File: config.mk
export PLATFORM = ihp-sg13g2
export DESIGN_NAME = sn74_bus_arbiter_flat
export DESIGN_NICKNAME = d
export VERILOG_FILES = /design/src/rtl/sn74_bus_arbiter_pkg.sv /design/src/rtl/sn74_bus_arbiter_if.sv /design/src/rtl/sn74_bus_arbiter_burst_cnt.sv /design/src/rtl/sn74_bus_arbiter.sv /design/src/flat_wrapper.sv
export SDC_FILE = /design/constraint.sdc
export NUM_CORES = 1
export LEC_CHECK = 0
export BUFFER_PORTS_ARGS = -buffer_cell sg13g2_buf_2
export CORE_AREA = 24 24 94 97
export DETAILED_ROUTE_END_ITERATION = 6
export DIE_AREA = 0 0 118 121
export PLACE_DENSITY = 0.39
export SLEW_MARGIN = 0
export SYNTH_ARGS = -nofsm -noshare
export SYNTH_HDL_FRONTEND = slang
export SYNTH_HIERARCHICAL = 1
export SYNTH_SLANG_ARGS = --single-unit
File: constraint.sdc
create_clock -name clk -period 2.8 [get_ports clk]
set_clock_uncertainty 0.1 [all_clocks]
set_input_delay 0.14 -clock clk [delete_from_list [all_inputs] [get_ports clk]]
set_output_delay 0.14 -clock clk [all_outputs]
set_load 0.01 [all_outputs]
File: src/rtl/sn74_bus_arbiter_pkg.sv
// sn74_arb_pkg: shared types and constants for the 4-way bus arbiter.
// FSM state encoding, requester count and default burst counter width.
package sn74_arb_pkg;

  localparam int NREQ      = 4;
  localparam int CNT_W_DEF = 4;
  localparam int SEL_W     = 2;

  typedef enum logic [1:0] {
    IDLE  = 2'b00,
    GRANT = 2'b01,
    TURN  = 2'b10
  } state_e;

endpackage

File: src/rtl/sn74_bus_arbiter_if.sv
// sn74_bus_arbiter_if: requester-side and arbiter-side bus bundle.
// master = requester/testbench side, slave = arbiter side.
interface sn74_bus_arbiter_if
  import sn74_arb_pkg::*;
#(
  parameter int CNT_W = CNT_W_DEF
) ();

  logic [NREQ-1:0]  req;
  logic [CNT_W-1:0] blen;
  logic [NREQ-1:0]  gnt;
  logic [SEL_W-1:0] sel;
  logic             oe;
  logic             busy;
  logic             eob;

  modport master (
    output req, blen,
    input  gnt, sel, oe, busy, eob
  );

  modport slave (
    input  req, blen,
    output gnt, sel, oe, busy, eob
  );

endinterface

File: src/rtl/sn74_bus_arbiter_burst_cnt.sv
// sn74_arb_burst_cnt: loadable burst down-counter that saturates at 0.
// Load has priority over decrement; zero_o flags the last beat.
module sn74_arb_burst_cnt
  import sn74_arb_pkg::*;
#(
  parameter int CNT_W = CNT_W_DEF
) (
  input  logic             clk,
  input  logic             nclr,
  input  logic             load_i,
  input  logic             dec_i,
  input  logic [CNT_W-1:0] din_i,
  output logic             zero_o
);

  logic [CNT_W-1:0] cnt_q;
  logic [CNT_W-1:0] cnt_d;

  // next count: load, else decrement without wrapping below 0
  always_comb begin
    cnt_d = cnt_q;
    if (load_i) begin
      cnt_d = din_i;
    end else if (dec_i && (cnt_q != '0)) begin
      cnt_d = cnt_q - 1'b1;
    end
  end

  // count register
  always_ff @(posedge clk or negedge nclr) begin
    if (!nclr) begin
      cnt_q <= '0;
    end else begin
      cnt_q <= cnt_d;
    end
  end

  assign zero_o = (cnt_q == '0);

endmodule

File: src/rtl/sn74_bus_arbiter.sv
// sn74_bus_arbiter: 4-way bus arbiter with burst hold and turnaround gap.
// Define SN74_ARB_FIXED_PRIO_EN for fixed priority (req[0] highest).
module sn74_bus_arbiter
  import sn74_arb_pkg::*;
#(
  parameter int NREQ  = sn74_arb_pkg::NREQ,
  parameter int CNT_W = CNT_W_DEF
) (
  input logic               clk,
  input logic               nclr,
  sn74_bus_arbiter_if.slave bus
);

  state_e           state_q;
  state_e           state_d;
  logic [SEL_W-1:0] own_q;
  logic [SEL_W-1:0] own_d;
  logic [SEL_W-1:0] win;
  logic             any_req;
  logic             take;
  logic             cnt_zero;
  logic             in_grant;
  logic [NREQ-1:0]  gnt_oh;

  assign any_req  = |bus.req;
  assign in_grant = (state_q == GRANT);
  assign take     = !in_grant && any_req;

`ifdef SN74_ARB_FIXED_PRIO_EN
  // lowest-index requester wins
  always_comb begin
    win = '0;
    for (int i = NREQ - 1; i >= 0; i--) begin
      if (bus.req[i]) win = SEL_W'(i);
    end
  end
`else
  logic [SEL_W-1:0] ptr_q;
  logic [SEL_W-1:0] idx;

  // round-robin search from ptr+1; last owner ranks last
  always_comb begin
    win = ptr_q;
    idx = '0;
    for (int i = NREQ; i >= 1; i--) begin
      idx = ptr_q + SEL_W'(i);
      if (bus.req[idx]) win = idx;
    end
  end

  // pointer follows every grant winner
  always_ff @(posedge clk or negedge nclr) begin
    if (!nclr) begin
      ptr_q <= 2'd3;
    end else if (take) begin
      ptr_q <= win;
    end
  end
`endif

  sn74_arb_burst_cnt #(
    .CNT_W (CNT_W)
  ) u_cnt (
    .clk    (clk),
    .nclr   (nclr),
    .load_i (take),
    .dec_i  (in_grant),
    .din_i  (bus.blen),
    .zero_o (cnt_zero)
  );

  // state and owner registers
  always_ff @(posedge clk or negedge nclr) begin
    if (!nclr) begin
      state_q <= IDLE;
      own_q   <= '0;
    end else begin
      state_q <= state_d;
      own_q   <= own_d;
    end
  end

  // next state: grant on any request, release on count end or drop
  always_comb begin
    state_d = state_q;
    own_d   = take ? win : own_q;
    unique case (state_q)
      IDLE:    state_d = any_req ? GRANT : IDLE;
      GRANT: begin
        if (cnt_zero || !bus.req[own_q]) state_d = TURN;
      end
      TURN:    state_d = any_req ? GRANT : IDLE;
      default: state_d = IDLE;
    endcase
  end

  // outputs decoded from state; sel holds owner outside GRANT
  always_comb begin
    gnt_oh = '0;
    if (in_grant) gnt_oh[own_q] = 1'b1;
    bus.gnt  = gnt_oh;
    bus.sel  = own_q;
    bus.oe   = !in_grant;
    bus.busy = in_grant;
    bus.eob  = (state_q == TURN);
  end

endmodule

File: src/flat_wrapper.sv
// flat-port wrapper written by rule: the top's interface ports become plain ports
module sn74_bus_arbiter_flat import sn74_arb_pkg::*;
#(
  parameter int NREQ  = sn74_arb_pkg::NREQ,
  parameter int CNT_W = CNT_W_DEF
)
  (clk, nclr, bus_req, bus_blen, bus_gnt, bus_sel, bus_oe, bus_busy, bus_eob);
  sn74_bus_arbiter_if #(.CNT_W(CNT_W)) bus_i ();
  input logic clk;
  input logic nclr;
  input wire logic [$bits(bus_i.req)-1:0] bus_req;
  input wire logic [$bits(bus_i.blen)-1:0] bus_blen;
  output wire logic [$bits(bus_i.gnt)-1:0] bus_gnt;
  output wire logic [$bits(bus_i.sel)-1:0] bus_sel;
  output wire logic [$bits(bus_i.oe)-1:0] bus_oe;
  output wire logic [$bits(bus_i.busy)-1:0] bus_busy;
  output wire logic [$bits(bus_i.eob)-1:0] bus_eob;
  assign bus_i.req = bus_req;
  assign bus_i.blen = bus_blen;
  assign bus_gnt = bus_i.gnt;
  assign bus_sel = bus_i.sel;
  assign bus_oe = bus_i.oe;
  assign bus_busy = bus_i.busy;
  assign bus_eob = bus_i.eob;
  sn74_bus_arbiter #(.NREQ(NREQ), .CNT_W(CNT_W)) u_core (.clk(clk), .nclr(nclr), .bus(bus_i));
endmodule
=== Word level (Yosys, flattened, before mapping) ===
Cells that the tools add are included.

* Input port bits: 10
* Register bits after elaboration: 10
* Output and inout bits: 9

* Order comparisons: 5
* Mux-type cells: 19
* Equal/unequal tests: 3
* Add/subtract/negate cells: 4
* Reductions and logical operators: 12

{| class="wikitable"
|+ Operators with widths
! cell !! number
|-
| 2-bit by 3-bit < comparator with 1-bit output, second input constant || 4
|-
| 4-bit 2-to-1 mux || 3
|-
| 1-bit binary-select mux with 2-bit select || 4
|-
| 2-bit 2-to-1 mux || 4
|-
| 1-bit 2-to-1 mux || 6
|-
| 2-bit adder, second input constant || 2
|-
| 4-bit zero test || 1
|-
| 2-bit one-hot mux with 2 select lines || 1
|-
| 4-bit nonzero test || 1
|-
| 4-bit OR reduction || 1
|-
| 4-bit by 1-bit subtractor with 4-bit output, second input constant || 1
|-
| 1-bit logical AND || 3
|-
| 2-bit by 1-bit adder with 2-bit output, second input constant || 1
|-
| 1-bit demux with 2-bit select || 1
|-
| 2-bit by 1-bit equality test with 1-bit output, second input constant || 1
|-
| 2-bit equality test, second input constant || 1
|-
| 2-bit by 1-bit greater-or-equal comparator with 1-bit output, second input constant || 1
|-
| 1-bit zero test || 2
|-
| 2-bit zero test || 1
|-
| 2-bit inequality test, second input constant || 1
|-
| 2-bit nonzero test || 1
|-
| 2-bit OR reduction || 1
|-
| 1-bit logical OR || 1
|}

=== Depth between registers and ports, before layout ===
Gate-level depths: netlist of the first run.

* Depth after elaboration: 6
* Depth in mapped cells: 8

=== Cells and area by module ===
Netlist of the first run, hierarchy kept.

{| class="wikitable"
|+ By module, submodules not included
! module !! instances !! area each (µm²) !! cells an instance !! sequential area each (µm²)
|-
| sn74_bus_arbiter || 1 || 762.0 || 53 || 293.9
|-
| sn74_arb_burst_cnt || 1 || 402.8 || 24 || 196.0
|}

=== Worst setup path before layout of the first run ===
No wires, ideal clock.

* Path type: register -> register
* Start: register u_core.state_q[1]
* End: register u_core.u_cnt.cnt_q[2]
* Arrival time: 0.869 ns
* Data required time: 2.579 ns
* Buffers on the path: 1
* Setup slack: 1.709 ns
* Cell stages (with the launch flop): 9
* Library setup time: 0.121 ns
* Path through: dfrbpq_1 -> nand2b_2 -> inv_4 -> or2_1 -> buf_4 -> inv_1 -> nor2_1 -> nand4_1 -> nand3_1

* Cells in the longest elaborated chain, start to end: 4
* Elaborated cells between the ends (all ways): 6

{| class="wikitable"
|+ Ends and longest elaborated chain
! what !! line !! source
|-
| start: declaration || sn74_bus_arbiter.sv:14 || <nowiki>state_e state_q;</nowiki>
|-
| start signal: assignment || sn74_bus_arbiter.sv:78 || <nowiki>state_q <= state_d;</nowiki>
|-
| 2-bit by 1-bit equality test with 1-bit output * || sn74_bus_arbiter.sv:26 || <nowiki>assign in_grant = (state_q == GRANT);</nowiki>
|-
| 1-bit zero test * || -- ||
|-
| named net bus_oe || flat_wrapper.sv:15 || <nowiki>output wire logic [$bits(bus_i.oe)-1:0] bus_oe;</nowiki>
|-
| 1-bit logical AND * || sn74_bus_arbiter.sv:27 || <nowiki>assign take = !in_grant && any_req;</nowiki>
|-
| named net u_core.take || sn74_bus_arbiter.sv:20 || <nowiki>logic take;</nowiki>
|-
| 4-bit 2-to-1 mux or 2-bit nonzero test (tied branches) || -- ||
|-
| end signal: assignment || sn74_bus_arbiter_burst_cnt.sv:34 || <nowiki>cnt_q <= cnt_d;</nowiki>
|-
| end: declaration || sn74_bus_arbiter_burst_cnt.sv:16 || <nowiki>logic [CNT_W-1:0] cnt_q;</nowiki>
|}

Mark *: on every way through the listed nets, which the timed path passes. The rest lies on a longest branch.
A chain may end at the register's enable or synchronous reset.

=== Worst setup path in the final report of the first run ===
* Start: register u_core.state_q[0]
* End: register u_core.u_cnt.cnt_q[2]

* Cells in the longest elaborated chain, start to end: 4
* Elaborated cells between the ends (all ways): 6

{| class="wikitable"
|+ Ends and longest elaborated chain
! what !! line
|-
| 2-bit by 1-bit equality test with 1-bit output * || sn74_bus_arbiter.sv:26
|-
| 1-bit zero test * || sn74_bus_arbiter.sv:27
|-
| 1-bit logical AND * || sn74_bus_arbiter.sv:27
|-
| named net u_core.take || sn74_bus_arbiter.sv:20
|-
| 4-bit 2-to-1 mux or 2-bit nonzero test (tied branches) || --
|}

Marked as above.

==> results of run 1 <==
[area by class of cell]
| cell class | count | area share |
|---|---|---|
| Clock buffer | 3 | 0.03191 |
| Inverter | 7 | 0.03191 |
| Multi-Input combinational cell | 59 | 0.4521 |
| Sequential cell | 10 | 0.3590 |
| Timing Repair Buffer | 19 | 0.1250 |
[placed cells by master (no fill, tap or decap)]
cell type / count
buf_2: 18
mux4_1: 1
nand2_1: 6
mux2_1: 2
nor4_1: 1
buf_4: 3
inv_1: 6
nor3_1: 6
nor4_2: 2
inv_4: 1
dfrbpq_1: 10
or3_2: 2
o21ai_1: 8
nor2b_1: 3
nand3_1: 2
a22oi_1: 2
a21o_1: 1
and2_1: 1
or2_1: 1
a21oi_1: 7
nand2b_2: 2
nand4_1: 1
nand2b_1: 4
nor2_1: 7
buf_1: 1
[worst reg2reg max path, stage delays in order, from the launching register on]
cell      delay, ns
dfrbpq_1       0.21
nand2b_2       0.12
inv_4          0.07
or2_1          0.18
inv_1          0.17
nor2_1         0.08
nand4_1        0.12
nand3_1        0.06
[cells by family after synthesis]
| family | share of synthesized area |
|---|---|
| AOI/OAI and AO/OA | 0.1464 |
| buffers and inverters | 0.04985 |
| DFF | 0.4206 |
| muxes | 0.06387 |
| and+or+nand+nor | 0.3193 |
[final timing paths]
| kind | cells past startpoint | from | to | slack [ns] |
|---|---|---|---|---|
| max in group asynchronous | 2 | nclr | u_core/u_cnt/cnt_q[2] | 2.25 |
| min reg2reg | 1 | u_core/state_q[0] | u_core/state_q[0] | 0.22 |
| max reg2reg | 7 | u_core/state_q[0] | u_core/u_cnt/cnt_q[2] | 1.57 |
| max | 7 | u_core/state_q[0] | u_core/u_cnt/cnt_q[2] | 1.57 |
| min | 3 | bus_blen[3] | u_core/u_cnt/cnt_q[3] | 0.04 |
| min in group asynchronous | 1 | nclr | u_core/bus.sel[0] | 0.05 |
[registers in the layout, summed over array words and instances (netlist names)]
name and count:
u_core/u_cnt/cnt_q 4, u_core/state_q 2, u_core/ptr_q 2, u_core/bus.sel 2
[through the flow]
stage	util	std cells	total power (uW)	area, um2	worst slack [ns]
after CTS	0.2881	98	708.6	1364	1.548
after floorplan	-	77	544.5	1165	1.709
after global placement	0.2789	95	636.5	1321	1.509
final	0.2881	98	696.7	1364	1.572
after detailed placement	0.2789	95	636.3	1321	1.476
after global routing	0.2881	98	751.9	1364	1.434
[layer usage]
metal   vias up  routed length, um  global-route usage
Metal1      322                  -                   -
Metal2      260               1339             0.06466
Metal3        6               1136             0.03982
Metal5        -                  0                   0
Metal4        0                 16                   0
[report_power, final]
group	internal [uW]	switching, uW
combinational	140	139
clock	39.2	29.2
sequential	293	57.1
==> flow_summary_export.csv, run 1 <==
group,metric,value,unit
clock_tree,tritoncts,"built",
timing,slew_viol_final,0,
routing,routedWlPerCell,25.43,um
setup_path,critical_path_peak_fanout,8,
synthesis,mappedNetlistArea,1165,um2
timing,report.final.setup_viol,0,
synthesis,synth_cell_types,23,
global_routing,global_route_wire_length_before_repair,3.931,mm
setup_path,crit_path_start_kind,"flip-flop",
clock_tree,clk_latency,0.16,ns
power,cellLeakagePower,0.2133,uW
clock_tree,clock-root-buffer,"buf_4",
setup_path,worstPathRequired,2.75,ns
synthesis,yosys-top-cells-area,"dfrbpq_1 42%, o21ai_1 6.2%, a21oi_1 5.5%, nor3_1 4.7%, nor2_1 4.4%",
floorplan,die_height,121,um
global_routing,grt_max_degree,9,
timing,rsz_0062_raised_after_global_routing,"false",
timing,setup_total_negative_slack,0,ns
clock_tree,cts_made_buffers,3,
clock_tree,cts_hold_buf,0,
clock_tree,h_tree_depth,1,
global_routing,antenna_found_initial,0,
cells_and_area,insertedDiodeCount,0,
floorplan,floorplan.die_area,14280,um2
timing,maxClockFrequency,814.2,MHz
synthesis,yosysTopAreaCellShare,0.4206,
setup_path,timing.critical_path.buf_inv,2,
setup_path,max_stage_delay,0.21,ns
floorplan,core,4736,um2
setup_path,path_cells,"nand2b_2, inv_4, or2_1, inv_1, nor2_1, nand4_1, nand3_1",
clock_tree,cts_setup_buffers,0,
place,gp_congestion,0.4898,
clock_tree,register_clock_pin_slew_on_the_reported_worst_setup_and_hold_paths,0.04,ns
routing,finalWirelength,2.492,mm
power,power.ir.vdd_worst,0.0009442,V
setup_path,kind_of_end_point_of_the_critical_path,"flip-flop",
synthesis,synth.cells.most_frequent,"10 x dfrbpq_1, 8 x o21ai_1, 7 x a21oi_1, 7 x nor2_1",
global_routing,number_of_global_route_vias_before_repair,605,
timing,slew_headroom,0.9048,
setup_path,worst_path_max_delay_cell,"dfrbpq_1",
outcome,outcome,"completed",
floorplan,rows,18,
timing,layout_min_cycle_time,1.228,ns
timing,min_period_over_period,0.4386,
timing,worstMarginPinSlew,0.2388,ns
synthesis,synth_top_cell_by_area,"dfrbpq_1",
setup_path,worst_path_dominant_cell_family,"simple AND/OR/NAND/NOR gates",
cells_and_area,layout-area-overhead-vs-synth,17.13,%
routing,drt_first_iter_violations,51,
routing,vias_per_cell,6.000,
floorplan,die_w,118,um
clock_tree,cts_resized,0,
setup_path,worstSetupPathType,"reg -> reg",
clock_tree,clock_sinks,10,
synthesis,yosys_warnings,5,
power,cellPowerDensity,510.6,nW/um2
place,io_buffers,18,
place,post-dp-hpwl,1.984,mm
routing,detail_route.first_pass.iterations,4,
synthesis,cell_count_after_synthesis,77,
routing,vias,588,
cells_and_area,sequential_cell_area,489.9,um2
cells_and_area,final_nets,110,
timing,timing_hold_violations_final,0,
floorplan,tap_cells,0,
synthesis,synth-seq-cells,10,
synthesis,ys_dominant_reg_cell,"dfrbpq_1",
clock_tree,clockBufferDepth,2,
timing,pins_over_their_fanout_limit,0,
run,maxCapViolCount,0,
synthesis,synth.yosys.seq_area_share,0.4206,
floorplan,start_util,0.2460,
global_routing,overflow,0,
cells_and_area,fraction_of_final_layout_cells_sized_beyond_drive_strength_1,0.2857,
routing,ant_nets,0,
min_path,hold_path_class,"in -> reg",
synthesis,yosys.cell_count.top_type,"dfrbpq_1",
synthesis,postSynthNetCount,87,
routing,remaining_drc_errors,0,
floorplan,design.portCount,19,
cells_and_area,nFillCells,336,
timing,timing.hold.ws,0.04419,ns
cells_and_area,multiInputGateArea,616.9,um2
setup_path,worstPathArrival,1.18,ns
synthesis,post_synth.cell_area_avg,15.13,um2
global_routing,globalRouteTotalUtil,0.02530,
No activity file was read; power rests on OpenSTA's default activity.
==> run 2: changes to the inputs <==
--- a/config.mk
+++ b/config.mk
@@ -9,7 +9,7 @@
 export CORE_AREA = 24 24 94 97
 export DETAILED_ROUTE_END_ITERATION = 6
 export DIE_AREA = 0 0 118 121
-export PLACE_DENSITY = 0.39
+export PLACE_DENSITY = 0.41
 export SLEW_MARGIN = 0
 export SYNTH_ARGS = -nofsm -noshare
 export SYNTH_HDL_FRONTEND = slang
==> constraint.sdc (replaced) <==
create_clock -name clk -period 1.1 [get_ports clk]
set_clock_uncertainty 0.1 [all_clocks]
set_input_delay 0.055 -clock clk [delete_from_list [all_inputs] [get_ports clk]]
set_output_delay 0.055 -clock clk [all_outputs]
set_load 0.01 [all_outputs]
==> run 2 against run 1 <==
Sequential share of layout area decreased by 4.1 points. Wire length grew 8.7%. Worst hold slack better by 0.051 ns. Clock power increased to 2.6 times the previous value. Highest routed layer unchanged. Maximum frequency increased by 22%.
==> flow_summary_export.csv, run 2 (synthesis results as in run 1) <==
group,metric,value,unit
outcome,outcome,"completed",
floorplan,core,4736,um2
setup_path,critical_path_peak_fanout,7,
place,numPlacedInstances,106,
cells_and_area,most_used_cells_in_the_layout_excluding_fill_and_tap_cells,"19 x buf_2, 10 x buf_1, 9 x dfrbpq_1",
timing,rsz_0062_raised_after_global_routing,"false",
global_routing,global_route_wire_length_before_repair,4.154,mm
setup_path,worstSetupPathType,"reg -> reg",
power,power.share.clock,0.095,
clock_tree,register_clock_pin_slew_on_the_reported_worst_setup_and_hold_paths,0.04,ns
cells_and_area,layout-area-overhead-vs-synth,32.87,%
floorplan,floorplan.die_area,14280,um2
routing,route.metal3.wl,1.278,mm
cells_and_area,postLayoutCellArea,1548,um2
floorplan,design.portCount,19,
timing,slew_viol_final,0,
cells_and_area,fraction_of_final_layout_cells_sized_beyond_drive_strength_1,0.2807,
clock_tree,tritoncts,"built",
global_routing,globalRouteTotalUtil,0.02660,
routing,drt_first_iter_violations,87,
floorplan,rows,18,
routing,ant_nets,0,
floorplan,start_util,0.2460,
routing,remaining_drc_errors,0,
setup_path,kind_of_end_point_of_the_critical_path,"flip-flop",
power,cellPowerDensity,1221,nW/um2
cells_and_area,layout_commonest_cell,"buf_2",
min_path,hold_path_depth,4,
cells_and_area,largest-register,"u_core/u_cnt/cnt_q",
setup_path,rr_startpoint,"u_core/state_q[1]",
clock_tree,clockBufferDepth,2,
global_routing,antenna_found_initial,0,
timing,worstMarginPinSlew,0.1778,ns
timing,setup_total_negative_slack,0,ns
routing,routed-wl-metal4,36,um
place,post_place_cell_area,1419,um2
global_routing,grt_max_degree,9,
setup_path,crit-reg2reg-capture,"u_core/ptr_q[0]",
setup_path,r2r_slack,0.09,ns
floorplan,die_w,118,um
routing,topRoutingLayerUsed,"Metal4",
setup_path,worstPathRequired,1.04,ns
setup_path,r2r_cells,6,
setup_path,crit_path_start_kind,"flip-flop",
power,power.ir.vdd_worst,0.005623,V
setup_path,worstPathArrival,0.95,ns
clock_tree,cts_made_buffers,3,
timing,maxClockFrequency,993.2,MHz
timing,pins_over_their_fanout_limit,0,
routing,routedWlPerCell,23.75,um
power,cellLeakagePower,0.2031,uW
power,internal_power,1283,uW
cells_and_area,largest_reg_flops,4,
timing,setup_ws,0.09320,ns
cells_and_area,final_nets,126,
cells_and_area,insertedDiodeCount,0,
clock_tree,clk_latency,0.17,ns
setup_path,setup.worst_path.start,"u_core/state_q[1]",
routing,vias_per_cell,5.675,
timing,layout_min_cycle_time,1.007,ns
place,pre_cts_slack,0.05563,ns
timing,slew_headroom,0.9291,
global_routing,number_of_global_route_vias_before_repair,664,
routing,wirelength_metal2,1.394,mm
place,gp_congestion,0.5000,
routing,vias,647,
routing,detail_route.first_pass.iterations,4,
min_path,holdCritStartpoint,"bus_req[2]",
floorplan,tap_cells,0,
floorplan,die_height,121,um
power,p_seq_frac,0.476,
power,total_switching_power,606.9,uW
place,post-dp-hpwl,2.129,mm
min_path,whs_endpoint,"u_core/state_q[0]",
global_routing,overflow,0,
cells_and_area,finish.cell_count_without_fillers,114,
timing,timing_hold_violations_final,0,
routing,finalWirelength,2.708,mm
clock_tree,clock-root-buffer,"buf_4",
timing,min_period_over_period,0.9153,
clock_tree,clock_sinks,10,
power,power_frac_comb,0.429,
timing,report.final.setup_viol,0,
power,sw_frac_of_total,0.3212,
clock_tree,h_tree_depth,1,
place,io_buffers,18,
min_path,hold_path_class,"in -> reg",
run,maxCapViolCount,0,
==> run 2: cell types whose count changed in the layout (fill, tap and decap cells not counted) <==
cell,before,now
buf_1,1,10
dlygate4sd3_1,0,5
buf_8,0,1
buf_2,18,19
inv_1,6,5
inv_2,0,1
dfrbpq_2,0,1
dfrbpq_1,10,9
==> run 2: worst max path at each step <==
| stage | cells past startpoint | slack, ns | endpoint |
|---|---|---|---|
| after floorplan | 8 | 0.009 | u_core/u_cnt/cnt_q[2] |
| after global routing | 7 | 0.008 | u_core/u_cnt/cnt_q[2] |
| after global placement | 7 | 0.04 | u_core/u_cnt/cnt_q[0] |
| after detailed placement | 8 | 0.06 | u_core/u_cnt/cnt_q[3] |
| after CTS | 6 | 0.07 | u_core/u_cnt/cnt_q[0] |
| final | 6 | 0.09 | u_core/ptr_q[0] |
==> run 2: stage by stage <==
step / hold slack, ns / total power (uW) / utilization
floorplan: 0.05201 / 1386 / -
global placement: 0.1238 / 1713 / 0.2996
detailed placement: 0.1266 / 1716 / 0.2996
CTS: 0.09127 / 1912 / 0.3261
global route: 0.09492 / 2038 / 0.3268
finish: 0.09560 / 1890 / 0.3268
==> run 2: power groups by stage <==
stage,Clock [uW],Combinational [uW],Sequential (uW)
after global routing,202,907,929
after global placement,0,806,907
final,179,811,900
after detailed placement,0,809,907
after floorplan,0,522,865
after CTS,186,825,902
==> run 2: area by class of cell <==
class	instances	area [um2]
inverters	7	45.36
multi-input cells	59	616.9
repair buffers	35	350.2
clock buffers	3	43.55
fillers	337	3188
flip-flops and latches	10	491.7
==> run 2: routing by layer <==
layer   global-route usage  up-vias
Metal3             0.04558        8
Metal1                   -      354
Metal4                   0        0
Metal2             0.06297      285
Metal5                   0        -
==> run 2: critical path, cell delays in order (launching register included) <==
cell      delay [ns]
dfrbpq_1        0.18
nand2b_2        0.10
inv_4           0.05
or2_1           0.14
buf_8           0.10
or3_2           0.18
o21ai_1         0.04
==> run 2: repair_timing <==
item	4_1_cts	5_1_grt
setup buffers	0	0
setup endpoints to repair	0	2
hold buffers	5	0
resized for setup	0	2
endpoints found under the hold margin	8	0
